<file path="config.mk">
export PLATFORM = ihp-sg13g2
export DESIGN_NAME = ebreak_halt_ctrl_flat
export DESIGN_NICKNAME = d
export VERILOG_FILES = /design/src/rtl/ebreak_halt_ctrl_pkg.sv /design/src/rtl/ebreak_halt_ctrl_if.sv /design/src/rtl/ebreak_halt_ctrl_watchdog.sv /design/src/rtl/ebreak_halt_ctrl.sv /design/src/flat_wrapper.sv
export SDC_FILE = /design/constraint.sdc
export NUM_CORES = 1
export LEC_CHECK = 0
export ABC_CLOCK_PERIOD_IN_PS = 4100
export BUFFER_PORTS_ARGS = -buffer_cell sg13g2_buf_2
export CORE_MARGIN = 20
export CORE_UTILIZATION = 40
export CTS_CLUSTER_DIAMETER = 50
export DETAILED_ROUTE_END_ITERATION = 10
export GPL_ROUTABILITY_DRIVEN = 0
export GPL_TIMING_DRIVEN = 0
export PLACE_DENSITY = 0.71
export SYNTH_ARGS = -nofsm -noshare
export SYNTH_HDL_FRONTEND = slang
export SYNTH_SLANG_ARGS = --single-unit
</file>
<file path="constraint.sdc">
create_clock -name clk -period 4.1 [get_ports clk]
set_input_delay 0 -clock clk [delete_from_list [all_inputs] [get_ports clk]]
set_output_delay 0 -clock clk [all_outputs]
set_load 0.01 [all_outputs]
</file>
<file path="src/rtl/ebreak_halt_ctrl_pkg.sv">
// Shared NPC definitions used by the ebreak halt sequencer: halt state encoding,
// the ebreak opcode and the default watchdog exit code.
package npc_pkg;

  typedef enum logic [1:0] {
    HS_RUN    = 2'd0,
    HS_DRAIN  = 2'd1,
    HS_NOTIFY = 2'd2,
    HS_HALTED = 2'd3
  } halt_state_e;

  localparam logic [31:0] EBREAK_INSN   = 32'h0010_0073;
  localparam logic [31:0] WDOG_CODE_DEF = 32'h0000_DEAD;

  // Counter width able to hold 0..n; never narrower than one bit.
  function automatic int unsigned cnt_w(input int unsigned n);
    return (n < 1) ? 1 : $clog2(n + 1);
  endfunction

endpackage

</file>
<file path="src/rtl/ebreak_halt_ctrl_if.sv">
// Commit-side inputs and halt-record handshake between the core, the halt
// sequencer and the DPI ebreak wrapper.
interface ebreak_halt_ctrl_if #(
  parameter int unsigned XLEN = 32
);
  logic            commit_valid;
  logic            commit_ebreak;
  logic [XLEN-1:0] commit_pc;
  logic [XLEN-1:0] a0_val;
  logic            lsu_idle;
  logic            fetch_stall;
  logic            notify_valid;
  logic            notify_ready;
  logic [XLEN-1:0] notify_code;
  logic [XLEN-1:0] notify_pc;
  logic            notify_wdog;
  logic            halted;

  // Core / wrapper side.
  modport master (
    output commit_valid, commit_ebreak, commit_pc, a0_val, lsu_idle, notify_ready,
    input  fetch_stall, notify_valid, notify_code, notify_pc, notify_wdog, halted
  );

  // Halt sequencer side.
  modport slave (
    input  commit_valid, commit_ebreak, commit_pc, a0_val, lsu_idle, notify_ready,
    output fetch_stall, notify_valid, notify_code, notify_pc, notify_wdog, halted
  );
endinterface

</file>
<file path="src/rtl/ebreak_halt_ctrl_watchdog.sv">
// No-commit watchdog: saturating counter cleared by any commit, frozen when
// disabled, pulsing expire on the cycle that would complete WDOG_CYC idle cycles.
module halt_watchdog
  import npc_pkg::*;
#(
  parameter int unsigned WDOG_CYC = 4096
) (
  input  logic clk,
  input  logic rst,
  input  logic en,
  input  logic clr,
  output logic expire
);
  localparam int unsigned CW = cnt_w(WDOG_CYC);

  logic [CW-1:0] cnt;

  always_ff @(posedge clk or posedge rst) begin
    if (rst) begin
      cnt <= '0;
    end else if (en) begin
      if (clr)
        cnt <= '0;
      else if (cnt != CW'(WDOG_CYC))
        cnt <= cnt + CW'(1);
    end
  end

  // WDOG_CYC == 0 disables the watchdog entirely.
  assign expire = (WDOG_CYC != 0) && en && !clr && (cnt == CW'(WDOG_CYC - 1));

endmodule

</file>
<file path="src/rtl/ebreak_halt_ctrl.sv">
// Halt sequencer for a committed ebreak (or watchdog expiry): freeze fetch,
// drain the LSU, hand code/PC to the DPI wrapper, then stay halted until reset.
module ebreak_halt_ctrl
  import npc_pkg::*;
#(
  parameter int unsigned     XLEN      = 32,
  parameter int unsigned     DRAIN_CYC = 2,
  parameter int unsigned     WDOG_CYC  = 4096,
  parameter logic [XLEN-1:0] WDOG_CODE = XLEN'(WDOG_CODE_DEF)
) (
  input  logic               clk,
  input  logic               rst,
  ebreak_halt_ctrl_if.slave  hif
);
  localparam int unsigned DW = cnt_w(DRAIN_CYC);

  halt_state_e     st;
  logic [DW-1:0]   dcnt;
  logic [XLEN-1:0] last_pc;
  logic [XLEN-1:0] cap_code;
  logic [XLEN-1:0] cap_pc;
  logic            cap_wdog;
  logic            stall_q;
  logic            valid_q;
  logic            halted_q;
  logic            ebrk;
  logic            wd_exp;
  logic            drain_done;

  assign ebrk = hif.commit_valid & hif.commit_ebreak;

  halt_watchdog #(.WDOG_CYC(WDOG_CYC)) u_wdog (
    .clk    (clk),
    .rst    (rst),
    .en     (st == HS_RUN),
    .clr    (hif.commit_valid),
    .expire (wd_exp)
  );

  // Drain finishes on the cycle the idle streak would reach DRAIN_CYC.
  always_comb begin
    drain_done = 1'b0;
    if (DRAIN_CYC == 0)
      drain_done = 1'b1;
    else
      drain_done = hif.lsu_idle && (dcnt == DW'(DRAIN_CYC - 1));
  end

  always_ff @(posedge clk or posedge rst) begin
    if (rst) begin
      st       <= HS_RUN;
      dcnt     <= '0;
      last_pc  <= '0;
      cap_code <= '0;
      cap_pc   <= '0;
      cap_wdog <= 1'b0;
      stall_q  <= 1'b0;
      valid_q  <= 1'b0;
      halted_q <= 1'b0;
    end else begin
      case (st)
        HS_RUN: begin
          if (hif.commit_valid)
            last_pc <= hif.commit_pc;
          // A commit also clears the watchdog, so ebreak takes precedence.
          if (ebrk) begin
            cap_code <= hif.a0_val;
            cap_pc   <= hif.commit_pc;
            cap_wdog <= 1'b0;
            st       <= HS_DRAIN;
            stall_q  <= 1'b1;
            dcnt     <= '0;
          end else if (wd_exp) begin
            cap_code <= WDOG_CODE;
            cap_pc   <= last_pc;
            cap_wdog <= 1'b1;
            st       <= HS_DRAIN;
            stall_q  <= 1'b1;
            dcnt     <= '0;
          end
        end
        HS_DRAIN: begin
          if (drain_done) begin
            st      <= HS_NOTIFY;
            valid_q <= 1'b1;
            dcnt    <= '0;
          end else begin
            dcnt <= hif.lsu_idle ? dcnt + DW'(1) : '0;
          end
        end
        HS_NOTIFY: begin
          if (hif.notify_ready) begin
            st       <= HS_HALTED;
            valid_q  <= 1'b0;
            halted_q <= 1'b1;
          end
        end
        HS_HALTED: ;
        default: st <= HS_RUN;
      endcase
    end
  end

  assign hif.fetch_stall  = stall_q;
  assign hif.notify_valid = valid_q;
  assign hif.halted       = halted_q;
  assign hif.notify_code  = cap_code;
  assign hif.notify_pc    = cap_pc;
  assign hif.notify_wdog  = cap_wdog;

endmodule
</file>
<file path="src/flat_wrapper.sv">
// flat-port wrapper written by rule: the top's interface ports become plain ports
module ebreak_halt_ctrl_flat import npc_pkg::*;
#(
  parameter int unsigned     XLEN      = 32,
  parameter int unsigned     DRAIN_CYC = 2,
  parameter int unsigned     WDOG_CYC  = 4096,
  parameter logic [XLEN-1:0] WDOG_CODE = XLEN'(WDOG_CODE_DEF)
)
  (clk, rst, hif_commit_valid, hif_commit_ebreak, hif_commit_pc, hif_a0_val, hif_lsu_idle, hif_notify_ready, hif_fetch_stall, hif_notify_valid, hif_notify_code, hif_notify_pc, hif_notify_wdog, hif_halted);
  ebreak_halt_ctrl_if #(.XLEN(XLEN)) hif_i ();
  input  logic clk;
  input  logic rst;
  input wire logic [$bits(hif_i.commit_valid)-1:0] hif_commit_valid;
  input wire logic [$bits(hif_i.commit_ebreak)-1:0] hif_commit_ebreak;
  input wire logic [$bits(hif_i.commit_pc)-1:0] hif_commit_pc;
  input wire logic [$bits(hif_i.a0_val)-1:0] hif_a0_val;
  input wire logic [$bits(hif_i.lsu_idle)-1:0] hif_lsu_idle;
  input wire logic [$bits(hif_i.notify_ready)-1:0] hif_notify_ready;
  output wire logic [$bits(hif_i.fetch_stall)-1:0] hif_fetch_stall;
  output wire logic [$bits(hif_i.notify_valid)-1:0] hif_notify_valid;
  output wire logic [$bits(hif_i.notify_code)-1:0] hif_notify_code;
  output wire logic [$bits(hif_i.notify_pc)-1:0] hif_notify_pc;
  output wire logic [$bits(hif_i.notify_wdog)-1:0] hif_notify_wdog;
  output wire logic [$bits(hif_i.halted)-1:0] hif_halted;
  assign hif_i.commit_valid = hif_commit_valid;
  assign hif_i.commit_ebreak = hif_commit_ebreak;
  assign hif_i.commit_pc = hif_commit_pc;
  assign hif_i.a0_val = hif_a0_val;
  assign hif_i.lsu_idle = hif_lsu_idle;
  assign hif_i.notify_ready = hif_notify_ready;
  assign hif_fetch_stall = hif_i.fetch_stall;
  assign hif_notify_valid = hif_i.notify_valid;
  assign hif_notify_code = hif_i.notify_code;
  assign hif_notify_pc = hif_i.notify_pc;
  assign hif_notify_wdog = hif_i.notify_wdog;
  assign hif_halted = hif_i.halted;
  ebreak_halt_ctrl #(.XLEN(XLEN), .DRAIN_CYC(DRAIN_CYC), .WDOG_CYC(WDOG_CYC), .WDOG_CODE(WDOG_CODE)) u_core (.clk(clk), .rst(rst), .hif(hif_i));
endmodule
</file>
# Yosys cells after proc, flatten, opt, wreduce, memory -nomap -nowiden
# Cells that the tools add are included.
# W data, S select, Z words.
[word_totals]
reg_bits = 117
inputBits = 70
out_inout_bits = 68
elab_cells = 60
[classes]
add_sub_neg = 2
eq_ne = 8
n_mux = 22
bitwise_logic = 1
n_reduce_logical = 17
[op_table]
columns = ["cell", "count"]
rows = [
  ["$mux W32", 4],
  ["$mux W13", 2],
  ["$mux W2", 8],
  ["$add A13 B1 Y13 const B", 1],
  ["$eq A13 B12 Y1 const B", 1],
  ["$ne A13 B13 Y1 const B", 1],
  ["$reduce_and A2 Y1", 5],
  ["$reduce_bool A2 Y1", 4],
  ["$pmux W2 S3", 1],
  ["$mux W1", 5],
  ["$eq A2 B1 Y1 const B", 2],
  ["$pmux W2 S2", 1],
  ["$reduce_and A4 Y1", 1],
  ["$logic_and A1 B1 Y1", 3],
  ["$ne A3 B1 Y1 const B", 1],
  ["$reduce_and A3 Y1", 1],
  ["$reduce_bool A3 Y1", 1],
  ["$add A2 B1 Y2 const B", 1],
  ["$eq A2 B2 Y1 const B", 1],
  ["$logic_not A2 Y1", 1],
  ["$ne A2 B1 Y1 const B", 1],
  ["$ne A2 B2 Y1 const B", 1],
  ["$pmux W1 S2", 1],
  ["$and A1 B1 Y1", 1],
  ["$logic_not A1 Y1", 1],
]

# Logic depth before layout (Yosys ltp)
# Gate-level depths: netlist (run 1).
[logic_depth]
word_depth = 6
depth_mapped = 9
depth_no_buf = 4

# Modules after synthesis
# Synthesis (run 1) repeated with hierarchy kept, for this count alone.
[hier_totals]
hier_cells = 440
area_unflattened_um2 = 9465.7
[by_module_without_submodules]
columns = ["mod", "instances", "cells_per_inst", "area_per_inst_um2", "seq_area_each_um2"]
rows = [
  ["ebreak_halt_ctrl", 1, 351, 8124.9, 5094.8],
  ["halt_watchdog", 1, 89, 1340.8, 636.9],
]

# Least setup slack after synthesis (run 1)
# Ideal clock, no wire load.
[synth_timing]
kind = "reg-to-reg"
start = "register u_core.u_wdog.cnt[1]"
end = "register u_core.cap_pc[29] (netlist: u_core.hif.notify_pc[29])"
setup_time_ns = 0.134
arrival_time_ns = 0.992
required_time_ns = 3.966
slack_ns = 2.975
path_stages_with_launch = 8
path_buffers = 3
period_less_slack_ns = 1.125
cell_sequence = "dfrbpq_1 > buf_8 > and3_1 > buf_2 > nand4_1 > nor3_2 > buf_8 > a221oi_1"
[synth_between]
elab_chain_cells = 4
[synth_lines]
columns = ["item", "line", "rtl"]
rows = [
  ["start, declared", "ebreak_halt_ctrl_watchdog.sv:16", "logic [CW-1:0] cnt;"],
  ["start signal, assigned", "ebreak_halt_ctrl_watchdog.sv:25", "cnt <= cnt + CW'(1);"],
  ["$eq A13 B12 Y1", "ebreak_halt_ctrl_watchdog.sv:30", "assign expire = (WDOG_CYC != 0) && en && !clr && (cnt == CW'(WDOG_CYC - 1));"],
  ["$logic_and A1 B1 Y1", "ebreak_halt_ctrl_watchdog.sv:30", ""],
  ["$reduce_bool A2 Y1 (no source line)", "--", ""],
  ["$reduce_and A2 Y1 (no source line)", "--", ""],
  ["end signal, assigned", "ebreak_halt_ctrl.sv:68", "cap_pc <= hif.commit_pc;"],
  ["end signal, assigned", "ebreak_halt_ctrl.sv:75", "cap_pc <= last_pc;"],
  ["end, declared", "ebreak_halt_ctrl.sv:21", "logic [XLEN-1:0] cap_pc;"],
]
# Every way passes these cells.
# A chain may end at the register's enable or synchronous reset.

# Worst setup path in the final report (run 1)
[layout_timing]
start = "register u_core.st[0]"
end = "register u_core.cap_pc[25] (netlist: u_core.hif.notify_pc[25])"
[layout_between]
elab_chain_cells = 5
[layout_lines]
columns = ["item", "line", "rtl"]
rows = [
  ["start, declared", "ebreak_halt_ctrl.sv:17", "halt_state_e st;"],
  ["start signal, assigned", "ebreak_halt_ctrl.sv:51", "st <= HS_RUN;"],
  ["start signal, assigned", "ebreak_halt_ctrl.sv:70", "st <= HS_DRAIN;"],
  ["start signal, assigned", "ebreak_halt_ctrl.sv:77", "st <= HS_DRAIN;"],
  ["$logic_not A2 Y1 (*)", "ebreak_halt_ctrl.sv:35, ebreak_halt_ctrl.sv:61", ""],
  ["$logic_and A1 B1 Y1 (2 in a row)", "ebreak_halt_ctrl_watchdog.sv:30", ""],
  ["$reduce_bool A2 Y1 (no source line)", "--", ""],
  ["$reduce_and A2 Y1 (no source line) (*)", "--", ""],
]
# Every way passes the cells marked *; elsewhere a longest branch is shown, timed or not.

==> impl_metrics.py, run 1 <==
metrics = {
    "setup_path": {
        "path_class": "register to register",
        "critPathMaxFanout": 8,
        "critPathCaptureType": "register",
        "cp_data_arrival_time_ns": 2.08,
        "critPathRequiredTime_ns": 4.32,
        "crit_path_start_kind": "register",
    },
    "clocking": {
        "clock_latency_ns": 0.37,
        "h-tree-depth": 5,
        "clockRootBuffer": "buf_8",
        "cts_setup_buffers": 0,
        "clkSinkCount": 117,
        "numCtsBuffers": 49,
        "clkTransAtPathRegs_ns": 0.02,
        "cts_max_path_buffers": 3,
        "cts_tree": "done",
    },
    "sta": {
        "finalWorstSetupSlack_ns": 2.234,
        "fin_hold_ws_ns": 0.1603,
        "skew_ns": 0.005514,
        "period_share_pct": 45.51,
        "relSlewSlack_pct": 85.45,
        "fin_crit_ns": 1.866,
        "setup_tns_ns": 0,
        "hold_viol": 0,
        "drv_slew": 0,
        "drv_fanout": 1,
        "tightest_slew_ns": 0.3649,
        "fmax_ghz": 0.5359,
        "rsz0062_at_grt": "no",
        "final-setup-viol-count": 0,
    },
    "pwr": {
        "leakagePower_nw": 722.9,
        "power.density_mw_per_mm2": 345.9,
        "power_mw": 4.814,
        "ir_worst_vdd_v": 0.003976,
    },
    "min_path": {
        "hold_class": "input pin to asynchronous set/reset pin",
    },
    "floorplan": {
        "fp.dieW_um": 195.1,
        "num_tap_cells": 0,
        "initial_core_util_pct": 41.17,
        "top_level_ports": 138,
        "rows": 40,
        "die_h_um": 195.1,
        "core_mm2": 0.02337,
        "die_area_mm2": 0.03806,
    },
    "synth": {
        "synth_cell_type_count": 31,
        "synth_top_area_cell": "dfrbpq_1",
        "synth.avg_cell_area_um2": 17.49,
        "syn-instance-count": 550,
        "synthTopCellsByArea": "dfrbpq_1 60%, o21ai_1 6.6%, nand2_1 6.4%",
        "yosysTopAreaCellShare_pct": 59.57,
        "synth.ff_latch_count": 117,
        "netlist_area_mm2": 0.009622,
        "ys_seq_area_share_pct": 59.57,
        "synth.net_count": 620,
        "yosysWarnings": 1,
        "ys.flop_type": "dfrbpq_1",
    },
    "run": {
        "cap_violations": 0,
    },
    "final_layout": {
        "finish.instance_area_mm2": 0.01392,
        "fin_cells": 866,
        "layout-drive-gt1-share_pct": 25.40,
        "diodes": 0,
        "fin_util_pct": 59.55,
        "area.growth.synth_to_final_pct": 44.63,
        "fin_nets": 927,
    },
    "route": {
        "wl_per_cell_um": 28.75,
        "drt_wl_total_mm": 24.90,
        "drtPass1Iterations": 4,
        "drt_iter0_markers": 296,
        "vias": 5040,
        "ant_nets": 0,
        "vias_per_cell": 5.820,
        "drc_errors": 0,
    },
    "placement": {
        "dpl.cell_count": 737,
        "dpl.hpwl_mm": 17.43,
        "placed_cell_area_mm2": 0.01123,
        "preCtsSetupSlack_ns": 2.299,
        "port_buffers": 136,
    },
    "run_status": {
        "status": "finished, violations left",
        "violations": "fanout limit",
    },
    "global_route": {
        "grt_first_pass_wirelength_mm": 37.84,
        "grt_overflow": 0,
        "grt_max_degree": 17,
        "grt_pass1_vias": 5301,
        "track_usage_pct": 8.695,
        "antenna_found_initial": 0,
    },
}
==> synthesized netlist by cell type (4+ instances only) <==
library cell and number:
buf_4 4, nand4_1 4, a221oi_1 33, buf_8 8, and2_1 4, nand2_1 85
or2_1 7, a21oi_1 8, nand3b_1 7, buf_2 17, nor2_1 51, nand3_1 8
dfrbpq_1 117, a22oi_1 11, buf_1 10, inv_1 81, o21ai_1 70
==> layout make-up <==
| class | count | area [µm²] |
|---|---|---|
| fill | 1157 | 9453 |
| sequential | 117 | 5732 |
| buffer | 41 | 564.3 |
| clock buffer | 49 | 1504 |
| clock inverter | 11 | 59.88 |
| timing repair buffer | 256 | 2731 |
| inverter | 81 | 440.9 |
| multi-input combinational | 311 | 2885 |
==> worst paths after layout <==
kind                                        startpoint                         end  slack [ns]  cells after the start
max in group asynchronous                          rst           u_core.hif.halted        3.18                      7
worst min register to register  u_core.hif.fetch_stall      u_core.hif.fetch_stall        0.28                      1
worst max-delay path                      u_core.st[0]    u_core.hif.notify_pc[25]        2.23                      9
worst min-delay path                               rst          u_core.last_pc[24]        0.16                      4
min in group clk                        hif_a0_val[20]  u_core.hif.notify_code[20]        0.17                      4
worst max register to register            u_core.st[0]    u_core.hif.notify_pc[25]        2.23                      9
==> critical path: stages, from the launching register on <==
cell	delay [ns]
dfrbpq_1	0.20
buf_16	0.09
buf_1	0.14
nor2_2	0.10
buf_1	0.17
nand4_1	0.18
nor3_2	0.33
buf_8	0.17
buf_1	0.17
a221oi_1	0.17
==> routing by layer <==
metal	part of all wire, %	up-vias	track usage, %	wire, µm
Metal2	52	2339	21.46	12910
Metal5	0	-	0	0
Metal4	4.1	0	0.4754	1020
Metal1	-	2538	-	-
Metal3	44	163	13.76	10970
==> cells in the final DEF, fill, tap and decap left out, types with 2 or more instances in the layout <==
| cell type | instances |
|---|---|
| dfrbpq_1 | 117 |
| a22oi_1 | 11 |
| buf_2 | 153 |
| nor2_1 | 51 |
| and3_1 | 2 |
| nand4_1 | 4 |
| nor3_2 | 2 |
| a21oi_1 | 8 |
| nand2_1 | 85 |
| or2_1 | 7 |
| buf_16 | 18 |
| inv_1 | 92 |
| dlygate4sd3_1 | 69 |
| buf_8 | 41 |
| nor4_1 | 3 |
| and4_1 | 2 |
| nor3_1 | 3 |
| a21o_1 | 3 |
| buf_4 | 4 |
| and2_1 | 4 |
| nand3_1 | 8 |
| or3_1 | 2 |
| o21ai_1 | 70 |
| buf_1 | 61 |
| nand3b_1 | 7 |
| a221oi_1 | 33 |
==> registers in the layout, summed over array words and instances, names as in the netlist <==
| signal | flops |
|---|---|
| u_core.dcnt | 2 |
| u_core.hif.fetch_stall | 1 |
| u_core.hif.halted | 1 |
| u_core.hif.notify_code | 32 |
| u_core.hif.notify_pc | 32 |
| u_core.hif.notify_valid | 1 |
| u_core.hif.notify_wdog | 1 |
| u_core.last_pc | 32 |
| u_core.st | 2 |
| u_core.u_wdog.cnt | 13 |
==> cell families (layout without fill, tap and decap cells) <==
logic type	count (synthesis)	after routing	share of synthesized area, %
flops	117	117	59.57
simple gates	183	183	15.52
buf+inv	122	438	10.45
mux	1	1	0.1886
xor+xnor	1	1	0.1509
compound gates	126	126	14.12
==> where the power goes <==
| part | switching, mW | internal [mW] |
|---|---|---|
| clock | 0.457 | 1.16 |
| sequential | 0.160 | 2.20 |
| combinational | 0.414 | 0.419 |
==> timing repair <==
| action | CTS | global route |
|---|---|---|
| resized for setup | 0 | 0 |
| hold endpoints to repair | 105 | 0 |
| hold buffers | 69 | 0 |
Note: power is estimated with default switching activity, not from simulation.
==> run 2, diff against run 1 <==
Settings changed: ABC_CLOCK_PERIOD_IN_PS 4100 to 1600, PLACE_DENSITY 0.71 to 0.74.
Clock period 4.1 ns to 1.6 ns, I/O delays scaled along.
==> impl_metrics.py, run 2 (synthesis results as in run 1) <==
metrics = {
    "run_status": {
        "status": "finished, violations left",
        "violations": "fanout limit",
    },
    "pwr": {
        "power.density_mw_per_mm2": 875.0,
        "ir_worst_vdd_v": 0.009993,
        "power_mw": 12.33,
        "leakagePower_nw": 717.2,
    },
    "clocking": {
        "h-tree-depth": 5,
        "clkTransAtPathRegs_ns": 0.02,
        "numCtsBuffers": 49,
        "cts_max_path_buffers": 3,
        "clkSinkCount": 117,
        "cts_tree": "done",
        "clockRootBuffer": "buf_8",
        "clock_latency_ns": 0.36,
    },
    "route": {
        "drt_iter0_markers": 218,
        "drtPass1Iterations": 4,
        "ant_nets": 0,
        "wl_per_cell_um": 28.21,
        "vias": 4988,
        "vias_per_cell": 5.701,
        "drc_errors": 0,
        "drt_wl_total_mm": 24.68,
    },
    "sta": {
        "period_share_pct": 94.80,
        "fin_crit_ns": 1.517,
        "final-setup-viol-count": 0,
        "drv_fanout": 1,
        "hold_viol": 0,
        "tightest_slew_ns": 0.2628,
        "drv_slew": 0,
        "finalWorstSetupSlack_ns": 0.08315,
        "skew_ns": 0.005610,
        "relSlewSlack_pct": 89.52,
        "fmax_ghz": 0.6593,
    },
    "global_route": {
        "grt_max_degree": 17,
        "antenna_found_initial": 0,
        "grt_pass1_vias": 5231,
        "grt_overflow": 0,
        "track_usage_pct": 8.573,
        "grt_first_pass_wirelength_mm": 37.43,
    },
    "placement": {
        "dpl.cell_count": 736,
        "dpl.hpwl_mm": 16.44,
        "placed_cell_area_mm2": 0.01122,
        "preCtsSetupSlack_ns": -0.2071,
        "port_buffers": 136,
    },
    "floorplan": {
        "initial_core_util_pct": 41.17,
        "num_tap_cells": 0,
        "top_level_ports": 138,
        "fp.dieW_um": 195.1,
        "core_mm2": 0.02337,
        "die_h_um": 195.1,
        "die_area_mm2": 0.03806,
        "rows": 40,
    },
    "min_path": {
        "hold_class": "input pin to register",
        "hp-start": "hif_a0_val[4]",
        "min_path_cells": 4,
        "hold_end": "u_core.hif.notify_code[4]",
    },
    "setup_path": {
        "cp_data_arrival_time_ns": 1.74,
        "crit_path_start_kind": "register",
        "slowest_delay_ns": 0.20,
        "startpoint": "u_core.st[0]",
        "rr_worst_depth": 10,
        "r2r_start": "u_core.st[0]",
        "critPathCaptureType": "register",
        "r2r_end": "u_core.hif.notify_pc[13]",
        "path_class": "register to register",
        "critPathMaxFanout": 8,
        "path_cells": "buf_16 -> buf_2 -> nor2_2 -> buf_2 -> nand4_1 -> nor3_2 -> buf_8 -> buf_8 -> buf_1 -> a221oi_1",
        "critPathTopFamily": "buffers and inverters",
        "rrSetupSlack_ns": 0.08,
        "critPathRequiredTime_ns": 1.82,
        "path_buf_inv": 6,
        "cpMaxStageDelayCell": "dfrbpq_1",
    },
    "final_layout": {
        "fin_util_pct": 60.29,
        "fin_cells": 875,
        "fin_nets": 936,
        "final_common_cell": "buf_2",
        "layout-drive-gt1-share_pct": 27.09,
        "diodes": 0,
        "layout_common_cells": "160 x buf_2, 117 x dfrbpq_1, 91 x inv_1, 85 x nand2_1, 70 x o21ai_1",
        "finish.instance_area_mm2": 0.01409,
        "area.growth.synth_to_final_pct": 46.43,
    },
    "run": {
        "cap_violations": 0,
    },
}
-- run 2: changes by cell type in the layout (fill, tap and decap cells not counted), sizes merged --
cell and delta:
buf +9
-- run 2: final cells by class --
| cell class | instances | area [µm²] |
|---|---|---|
| sequential | 117 | 5732 |
| inverter | 81 | 442.7 |
| fill | 1144 | 9281 |
| buffer | 40 | 564.3 |
| clock inverter | 11 | 59.88 |
| multi-input combinational | 311 | 2885 |
| timing repair buffer | 266 | 2901 |
| clock buffer | 49 | 1504 |
-- run 2: routing by layer --
| metal | part of all wire (%) | vias to the layer above | wire (µm) | GRT usage, % |
|---|---|---|---|---|
| Metal1 | - | 2560 | - | - |
| Metal2 | 52 | 2295 | 12750 | 21.28 |
| Metal3 | 45 | 133 | 11140 | 13.84 |
| Metal4 | 3.2 | 0 | 791 | 0 |
| Metal5 | 0 | - | 0 | 0 |
-- run 2: tightest hold or removal path, delay by kind of cell --
kind / cells / cell delay [ns]
AOI/OAI and AO/OA: 1 / 0.04
buffers and inverters: 2 / 0.43
and+or+nand+nor: 1 / 0.03
-- run 2: where the power goes --
| part | internal [mW] | switching [mW] | total [mW] |
|---|---|---|---|
| sequential | 5.64 | 0.395 | 6.03 |
| combinational | 1.07 | 1.06 | 2.14 |
| clock | 2.98 | 1.18 | 4.16 |
| total | 9.69 | 2.64 | 12.3 |
-- run 2: repair_timing --
action,4_1_cts,5_1_grt
pin swaps,2,2
gates resized for setup,7,12
setup endpoints to repair,64,51
gates cloned,0,0
hold endpoints to repair,107,0
hold buffers,69,0
setup buffers,6,5
-- run 2: through the flow --
step                      hold WS, ns  TNS [ns]
after floorplan               0.09557         0
after global placement         0.1600    -8.897
after detailed placement       0.1634    -7.901
after CTS                      0.1579         0
after global routing           0.1469  -0.01933
final                          0.1780         0
-- run 2: worst max-delay path by stage --
stage / to / slack, ns / depth (start not counted)
after floorplan: u_core.dcnt[0] / 0.37 / 1
after global placement: u_core.hif.halted / -0.09 / 2
after detailed placement: u_core.hif.notify_pc[25] / -0.21 / 9
after CTS: u_core.hif.notify_code[2] / 0.03 / 11
after global routing: u_core.hif.notify_code[5] / -0.02 / 11
final: u_core.hif.notify_pc[13] / 0.08 / 10
==> run 3, diff against run 2 <==
Settings changed: CTS_BUF_LIST set to sg13g2_buf_4, SLEW_MARGIN set to 40, SYNTH_HIERARCHICAL set to 1.
==> impl_metrics.py, run 3 <==
metrics = {
    "route": {
        "drt_wl_total_mm": 23.35,
        "vias_per_cell": 5.750,
        "ant_nets": 0,
        "wl_per_cell_um": 29.81,
        "drt_iter0_markers": 225,
        "drc_errors": 0,
        "vias": 4502,
        "drtPass1Iterations": 4,
    },
    "pwr": {
        "power.density_mw_per_mm2": 448.1,
        "leakagePower_nw": 682.9,
        "ir_worst_vdd_v": 0.005635,
        "power_mw": 6.069,
    },
    "floorplan": {
        "die_h_um": 193.8,
        "rows": 39,
        "fp.dieW_um": 193.8,
        "num_tap_cells": 0,
        "core_mm2": 0.02264,
        "initial_core_util_pct": 41.80,
        "die_area_mm2": 0.03757,
        "top_level_ports": 138,
    },
    "placement": {
        "preCtsSetupSlack_ns": -1.349,
        "dpl.hpwl_mm": 16.27,
        "port_buffers": 137,
    },
    "setup_path": {
        "rrSetupSlack_ns": 0.06,
        "crit_path_start_kind": "register",
        "critPathCaptureType": "register",
        "r2r_end": "u_core/hif.notify_pc[18]",
        "critPathRequiredTime_ns": 1.87,
        "rr_worst_depth": 11,
        "cp_data_arrival_time_ns": 1.81,
        "path_class": "register to register",
        "r2r_start": "u_core/u_wdog/cnt[2]",
        "critPathMaxFanout": 8,
    },
    "synth": {
        "synth.ff_latch_count": 117,
        "synth_top_area_cell": "dfrbpq_1",
        "synth_cell_type_count": 27,
        "yosysTopAreaCellShare_pct": 60.55,
        "synthTopCellsByArea": "dfrbpq_1 61%, mux2_1 18%, o21ai_1 3.2%",
        "synth_common_cells": "117 x dfrbpq_1, 96 x mux2_1, 43 x inv_1, 33 x o21ai_1, 29 x nand3_1",
        "ys.flop_type": "dfrbpq_1",
        "synth_most_common_cell": "dfrbpq_1",
        "netlist_area_mm2": 0.009466,
        "syn-instance-count": 440,
        "synth.avg_cell_area_um2": 21.51,
        "ys_seq_area_share_pct": 60.55,
        "yosysWarnings": 5,
        "synth.net_count": 510,
    },
    "sta": {
        "setup_tns_ns": 0,
        "finalWorstSetupSlack_ns": 0.05823,
        "tightest_slew_ns": 0.2678,
        "rsz0062_at_grt": "yes",
        "final-setup-viol-count": 0,
        "fmax_ghz": 0.6486,
        "skew_ns": 0.01064,
        "drv_fanout": 1,
        "drv_slew": 0,
        "hold_viol": 0,
        "period_share_pct": 96.36,
        "fin_crit_ns": 1.542,
        "fin_hold_ws_ns": 0.04289,
        "relSlewSlack_pct": 89.32,
    },
    "clocking": {
        "cts_tree": "done",
        "h-tree-depth": 5,
        "clock_latency_ns": 0.39,
        "numCtsBuffers": 49,
        "cts_max_path_buffers": 3,
        "clkSinkCount": 117,
        "clkTransAtPathRegs_ns": 0.04,
        "clockRootBuffer": "buf_4",
    },
    "run_status": {
        "violations": "fanout limit",
        "status": "finished, violations left",
    },
    "global_route": {
        "grt_max_degree": 17,
        "track_usage_pct": 8.444,
        "grt_first_pass_wirelength_mm": 35.49,
        "antenna_found_initial": 0,
        "grt_overflow": 0,
        "grt_pass1_vias": 4980,
    },
    "final_layout": {
        "area.growth.synth_to_final_pct": 43.09,
        "layout-drive-gt1-share_pct": 29.76,
        "layout_common_cells": "152 x buf_2, 111 x dfrbpq_1, 96 x mux2_1, 72 x buf_1, 71 x dlygate4sd3_1",
        "final_common_cell": "buf_2",
        "diodes": 0,
        "fin_nets": 844,
    },
    "min_path": {
        "hold_class": "input pin to asynchronous set/reset pin",
    },
    "run": {
        "cap_violations": 0,
    },
}
==> run 3: changes by cell type after synthesis, moves of 5 or more <==
cell / delta
nand3b_1: -6
inv_1: -38
or2_1: -6
a221oi_1: -33
nor2_1: -40
o21ai_1: -37
buf_8: -5
nor4_1: +13
a22oi_1: -11
a21oi_1: +16
nand3_1: +21
nand2_1: -74
mux2_1: +95
==> run 3: worst max path at each step <==
stage                    startpoint                       end  slack, ns  cells after the start
2_1_floorplan          u_core/st[0]  u_core/hif.notify_pc[13]       0.04                     12
3_3_place_gp           u_core/st[0]  u_core/hif.notify_pc[28]      -0.32                     11
3_5_place_dp           u_core/st[0]  u_core/hif.notify_pc[11]      -1.35                     17
4_1_cts                u_core/st[1]  u_core/hif.notify_pc[13]      0.001                     14
5_1_grt        u_core/u_wdog/cnt[2]  u_core/hif.notify_pc[16]      -0.06                     11
6_report       u_core/u_wdog/cnt[2]  u_core/hif.notify_pc[18]       0.06                     11
==> run 3: routing by layer <==
layer | routed length (µm) | track usage, %
Metal4 | 603 | 0.2871
Metal3 | 10260 | 13.40
Metal5 | 0 | 0
Metal2 | 12490 | 20.92
==> run 3: kinds of logic after synthesis <==
kind of cell           share of synthesized area, %
AND/OR/NAND/NOR                               9.450
buffers and inverters                         5.233
AO/OA/AOI/OAI                                 5.597
multiplexers                                  18.40
flip-flops                                    60.55
XOR/XNOR                                     0.7667
==> run 3: cell type report <==
cell class / count / area, µm²
Fill cell: 1133 / 9099
Sequential cell: 117 / 5743
Multi-Input combinational cell: 254 / 3270
Timing Repair Buffer: 287 / 3253
Clock buffer: 49 / 711.2
Buffer: 22 / 272.2
Inverter: 43 / 235.9
Clock inverter: 11 / 59.88
==> run 3: report_power, final <==
group	internal [mW]	total [mW]	switching, mW
combinational	0.181	0.309	0.128
clock	1.13	1.95	0.815
sequential	3.81	3.81	0.00446
total	5.12	6.07	0.948
==> run 3: critical path: stages, from the launching register on <==
cell      delay (ns)
dfrbpq_2        0.22
nand4_1         0.19
nor4_2          0.20
nand2_1         0.10
nor3_2          0.12
a21oi_2         0.05
nor2b_2         0.08
buf_8           0.09
buf_16          0.07
buf_16          0.07
buf_16          0.07
mux2_1          0.16
==> run 3: through the flow <==
step / utilization (%) / std cells / cell area [µm²]
3_5_place_dp: 48.89 / 623 / 11070
5_1_grt: 59.82 / 783 / 13540
2_1_floorplan: - / 440 / 9495
3_3_place_gp: 47.42 / 577 / 10740
6_report: 59.82 / 783 / 13540
4_1_cts: 59.58 / 784 / 13490
==> run 3: what timing repair did <==
item,in CTS,in global routing
resized for setup,36,20
pin swaps,6,7
setup buffers,38,7
hold endpoints to repair,102,0
setup endpoints to repair,80,89
hold buffers,71,0
